File: src/rtl/au_pkg.sv
// Shared types and helpers for the arithmetic-unit bit-scan stage.
package au_pkg;

    typedef enum logic {
        StIdle,
        StScan
    } au_state_e;

    // Index width for a vector of v bits; never narrower than one bit.
    function automatic int unsigned clogb2(input int unsigned v);
        int unsigned r;
        r = 0;
        for (int i = 0; i < 32; i++) begin
            if (longint'(v) > (longint'(1) << i)) begin
                r = i + 1;
            end
        end
        return (r == 0) ? 1 : r;
    endfunction

endpackage

File: src/rtl/au_encode_prio.sv
// Combinational priority encoder: selects the lowest (or highest) set bit and
// flags whether more than one bit remains set.
module au_encode_prio
    import au_pkg::*;
#(
    parameter int unsigned WIDTH     = 8,
    parameter bit          LSB_FIRST = 1'b1,
    localparam int unsigned IW       = clogb2(WIDTH)
) (
    input  logic [WIDTH-1:0] vec_i,
    output logic [IW-1:0]    idx_o,
    output logic             multi_o
);

    always_comb begin
        idx_o = '0;
        if (LSB_FIRST) begin
            // Later assignments win, so scanning downward leaves the lowest set bit.
            for (int i = int'(WIDTH) - 1; i >= 0; i--) begin
                if (vec_i[i]) begin
                    idx_o = IW'(i);
                end
            end
        end else begin
            for (int i = 0; i < int'(WIDTH); i++) begin
                if (vec_i[i]) begin
                    idx_o = IW'(i);
                end
            end
        end
    end

    // Clearing the lowest set bit leaves something only if two or more were set.
    assign multi_o = |(vec_i & (vec_i - WIDTH'(1)));

endmodule

File: src/rtl/au_encode_stream.sv
// Streams the index of every set bit of an accepted vector, one per beat,
// with valid/ready on both sides and no bubble between back-to-back vectors.
module au_encode_stream
    import au_pkg::*;
#(
    parameter int unsigned WIDTH     = 8,
    parameter bit          LSB_FIRST = 1'b1,
    localparam int unsigned IW       = clogb2(WIDTH)
) (
    input  logic             clk,
    input  logic             rst,
    input  logic             in_valid,
    output logic             in_ready,
    input  logic [WIDTH-1:0] in_data,
    output logic             out_valid,
    input  logic             out_ready,
    output logic [IW-1:0]    out_idx,
    output logic             out_first,
    output logic             out_last,
    output logic             out_zero
);

    au_state_e        state_q, state_d;
    logic [WIDTH-1:0] residual_q, residual_d;
    logic             first_q, first_d;
    logic             zero_q, zero_d;

    logic [IW-1:0]    prio_idx;
    logic             prio_multi;
    logic             out_fire;
    logic             in_fire;

    au_encode_prio #(
        .WIDTH     (WIDTH),
        .LSB_FIRST (LSB_FIRST)
    ) u_prio (
        .vec_i   (residual_q),
        .idx_o   (prio_idx),
        .multi_o (prio_multi)
    );

    // Handshake outputs are masked while rst is high, even before the reset edge.
    always_comb begin
        out_valid = !rst && (state_q == StScan);
        out_idx   = out_valid ? prio_idx : '0;
        out_first = out_valid && first_q;
        out_zero  = out_valid && zero_q;
        out_last  = out_valid && !prio_multi;
        out_fire  = out_valid && out_ready;
        in_ready  = !rst && ((state_q == StIdle) || (out_fire && out_last));
        in_fire   = in_valid && in_ready;
    end

    always_comb begin
        state_d    = state_q;
        residual_d = residual_q;
        first_d    = first_q;
        zero_d     = zero_q;
        if (out_fire) begin
            residual_d = residual_q & ~(WIDTH'(1) << prio_idx);
            first_d    = 1'b0;
            if (out_last) begin
                state_d = StIdle;
            end
        end
        // A new vector overrides the final-beat bookkeeping of the previous one.
        if (in_fire) begin
            residual_d = in_data;
            first_d    = 1'b1;
            zero_d     = (in_data == '0);
            state_d    = StScan;
        end
    end

    always_ff @(posedge clk) begin
        if (rst) begin
            state_q    <= StIdle;
            residual_q <= '0;
            first_q    <= 1'b0;
            zero_q     <= 1'b0;
        end else begin
            state_q    <= state_d;
            residual_q <= residual_d;
            first_q    <= first_d;
            zero_q     <= zero_d;
        end
    end

endmodule

File: config.mk
export PLATFORM = asap7
export DESIGN_NAME = au_encode_stream
export DESIGN_NICKNAME = d
export VERILOG_FILES = /design/src/rtl/au_pkg.sv /design/src/rtl/au_encode_prio.sv /design/src/rtl/au_encode_stream.sv
export SDC_FILE = /design/constraint.sdc
export NUM_CORES = 1
export LEC_CHECK = 0
export BUFFER_PORTS_ARGS = -buffer_cell BUFx3_ASAP7_75t_R
export CORE_MARGIN = 1
export CORE_UTILIZATION = 50
export CORNER = TC
export CTS_BUF_LIST = BUFx8_ASAP7_75t_R BUFx16f_ASAP7_75t_R
export DETAILED_ROUTE_END_ITERATION = 6
export GPL_ROUTABILITY_DRIVEN = 0
export PLACE_DENSITY = 0.75
export RECOVER_POWER = 100
export SYNTH_ARGS = -nofsm -noshare
export SYNTH_HDL_FRONTEND = slang
export SYNTH_SLANG_ARGS = --single-unit
export TNS_END_PERCENT = 5
File: constraint.sdc
# times in ps, capacitances in fF
create_clock -name clk -period 330 [get_ports clk]
set_clock_uncertainty 15 [all_clocks]
set_input_delay 33 -clock clk [delete_from_list [all_inputs] [get_ports clk]]
set_output_delay 33 -clock clk [all_outputs]
set_load 5 [all_outputs]
==> summary.md <==
| Metric | Value |
|---|---|
| Outcome | `finished, final reports clean` |
| Worst r2r src | `residual_q[3]$_SDFFE_PP0P_` |
| Placed Cells | `143` |
| Post-DR vias/cell | `6.29` |
| Sink Count | `11` |
| Deepest clock path buffer count | `2` |
| GRT Total Usage | `slightly below 7%` |
| Final Max Slew Viols | `0` |
| Tcrit/Tclk final | `99.2%` |
| Iteration-0 DRC Markers | `32` |
| CTS tree | `done` |
| CP peak stage delay | `64 ps` |
| Starting density of the core | `54.4%` |
| HP Class | `input pin to flop` |
| Crit path time final | `around 330 ps` |
| ANT cells | `0` |
| First-pass GRT wire length | `388 µm` |
| Final routed DRC violation total | `0` |
| Fmax | `3060 MHz` |
| Critical Path RT | `282 ps` |
| Hold depth | `2` |
| DP Wirelength | `approximately 170 µm` |
| Final Worst Setup Slack | `2.68 ps` |
| RSZ-0062 raised after global routing | `yes` |
| Area Growth Syn to Fin | `41.6%` |
| Final Cell Area | `approximately 15 µm²` |
| Mean Syn Cell Area | `about 0.12 µm²` |
| P_int | `97.4 µW` |
| Core area | `about 20 µm²` |
| DP Area | `13.5 µm²` |
| Post-Layout Cell Count | `161` |
| Share of post-route cells with drive strength above 1 | `42.6%` |
| Clk Latency, worst-skew pair | `42 ps` |
| H-tree Lvls | `1` |
| Clock transition at path regs | `roughly 11 ps` |
| Final hold violations | `0` |
| Largest net degree at the start of global routing | `17` |
| Die H | `6.65 µm` |
| DR WL/cell | `1.42 µm` |
| Clock network power share | `33.7%` |
| Worst R2R Path Depth | `7` |
| Worst-margin pin slew | `between 60 and 70 ps` |
| CP endpoint | `in_ready` |
| Mapped Cells | `90` |
| Post-synth ARST share | `0%` |
| Layout Nets | `142` |
| Synth Flop Type | `DFFHQNx1` |
| Syn Nets | `roughly 100` |
| Synth Register Bits | `11` |
| Worst EP arrival | `279 ps` |
| Vias in the first global route | `944` |
| WL final | `229 µm` |
| Pwr Density | `around 8800 nW/µm²` |
| Crit path launch | `residual_q[3]$_SDFFE_PP0P_` |
| # IOs | `20` |
| Worst relative slew slack | `~80%` |
| WHS | `2.85 ps` |
| Logic gate share of total power | `31.5%` |
| Vias | `between 1000 and 1500` |
| First drt pass iteration count | `2` |
| Flop pwr share | `34.7%` |
| R2R setup slack | `around 20 ps` |
| Register area share after synthesis | `29.7%` |
| Worst path slowest cell | `DFFHQNx1` |
| GRT overflow | `0` |
| Final setup vio count | `0` |
| Synth warn | `1` |
| Full die area | `about 44 µm²` |
| Crit end category | `output pin` |
| Core Rows | `16` |
| Port Buffers | `19` |
| Critical path class | `flop to output pin` |
| Crit Path Max Fanout | `5` |
| Sw frac | `between 20% and 30%` |
| NetSw | `37.1 µW` |
| Clock Tree Root | `BUFx8` |
| Leak | `14.8 nW` |
| Total power | `135 µW` |
| # Max-Cap Violations | `0` |
| Worst setup SP type | `flop` |
| Worst ir drop on vdd | `about 0.0029 V` |
| Cell-by-cell trace of the critical path | `AND5x1 > OA211x2 > OR3x2 > AO21x1 > AND2x2 > BUFx6f` |
| Die span in x | `6.65 µm` |
| CTS Buf Count | `3` |
| Dpl ws | `16.4 ps` |
| Critical R2R Capture | `residual_q[0]$_SDFFE_PP0P_` |
| Distinct cells, synth | `21` |
| Antenna viol nets, final | `0` |
| Post-Syn Area | `10.8 µm²` |
==> per-stage QoR <==
stage	utilization (%)	TNS (ps)
2_1_floorplan	-	0
3_3_place_gp	68.2	0
3_5_place_dp	68.2	0
4_1_cts	76.5	0
5_1_grt	77.1	-3.74
6_report	77.1	0
==> area by class of cell <==
| cell class | count | area [µm²] |
|---|---|---|
| Multi-Input combinational cell | 67 | 6.79 |
| Fill cell | 119 | 4.55 |
| Timing Repair Buffer | 39 | 3.41 |
| Sequential cell | 11 | 3.22 |
| Tap cell | 32 | 0.933 |
| Clock buffer | 3 | 0.525 |
| Inverter | 8 | 0.350 |
| Clock inverter | 1 | 0.0437 |
==> power by group through the flow <==
stage,Combinational [mW],Clock (mW),Sequential (mW)
6_report,0.0424,0.0454,0.0467
5_1_grt,0.0442,0.0472,0.0469
4_1_cts,0.0416,0.0457,0.0467
3_5_place_dp,0.0367,0,0.0483
3_3_place_gp,0.0363,0,0.0482
2_1_floorplan,0.0274,0,0.0479
==> flip-flops by register name (all words and copies together), names as in the netlist <==
| signal | cells |
|---|---|
| residual_q | 8 |
| zero_q | 1 |
| state_q | 1 |
| first_q | 1 |
==> Yosys cell counts (2+ instances only) <==
| cell type | instances | area share (%) |
|---|---|---|
| AND4x1 | 3 | 2.8 |
| INVx1 | 8 | 3.2 |
| AOI21x1 | 2 | 2.2 |
| BUFx2 | 2 | 1.4 |
| OA211x2 | 3 | 3.2 |
| OR4x1 | 6 | 5.7 |
| AO21x1 | 9 | 7.3 |
| BUFx6f | 2 | 2.7 |
| AND2x2 | 5 | 4.1 |
| DFFHQNx1 | 11 | 30 |
| AOI211x1 | 4 | 6.5 |
| OR3x1 | 5 | 4.1 |
| NAND2x1 | 8 | 6.5 |
| OAI21x1 | 5 | 5.4 |
| AND3x1 | 11 | 8.9 |
==> layout by cell type (no fill, tap or decap) <==
| cell | n |
|---|---|
| OR3x2 | 1 |
| MAJx2 | 1 |
| OA211x2 | 3 |
| AO21x1 | 9 |
| AO21x2 | 1 |
| AOI211x1 | 4 |
| BUFx3 | 29 |
| AND5x1 | 1 |
| NAND2x1 | 8 |
| AND4x1 | 3 |
| OR3x1 | 5 |
| AOI21x1 | 2 |
| BUFx6f | 2 |
| AND2x2 | 5 |
| OAI21x1 | 5 |
| DFFHQNx2 | 1 |
| DFFHQNx1 | 10 |
| NOR2x1 | 1 |
| BUFx2 | 8 |
| OR4x1 | 6 |
| BUFx8 | 3 |
| NAND2x2 | 1 |
| AND3x1 | 11 |
| INVx1 | 9 |
==> repair_timing <==
action	in CTS	in global routing
hold buffers	5	0
resized for setup	1	2
pin swaps	3	3
setup buffers	8	1
setup endpoints to repair	1	2
endpoints found under the hold margin	5	0
==> logic make-up (layout without fill, tap and decap cells) <==
| family | after synthesis | count (layout) | share of synthesized area (%) |
|---|---|---|---|
| buffers and inverters | 12 | 51 | 7.30 |
| and+or+nand+nor | 42 | 42 | 36.2 |
| AOI/OAI and AO/OA | 24 | 24 | 25.5 |
| adders and majority gates | 1 | 1 | 1.22 |
| DFF | 11 | 11 | 29.7 |
==> how the worst min path moves through the flow <==
| stage | from | end | slack [ps] |
|---|---|---|---|
| 6_report | rst | state_q$_SDFFE_PP0P_ | 3 |
| 5_1_grt | rst | state_q$_SDFFE_PP0P_ | 3 |
| 4_1_cts | rst | state_q$_SDFFE_PP0P_ | 2 |
| 3_5_place_dp | in_data[2] | residual_q[2]$_SDFFE_PP0P_ | 42 |
| 3_3_place_gp | in_data[2] | residual_q[2]$_SDFFE_PP0P_ | 42 |
| 2_1_floorplan | in_valid | state_q$_SDFFE_PP0P_ | 23 |
==> routing by layer <==
metal | global-route usage, % | wire, µm | vias up
M1 | - | - | 405
M2 | 14.7 | 90 | 543
M3 | 13.6 | 107 | 53
M4 | 2.84 | 24 | 12
M5 | 2.31 | 7 | 0
M6 | 0 | 0 | 0
M7 | 0 | 0 | -
==> critical path, delay by kind of cell (launching register included) <==
family                 cells  cell delay, ps
AND/OR/NAND/NOR            3              91
flip-flops                 1              64
AO/OA/AOI/OAI              2              62
buffers and inverters      1              19
(Power assumes the default switching activity.)
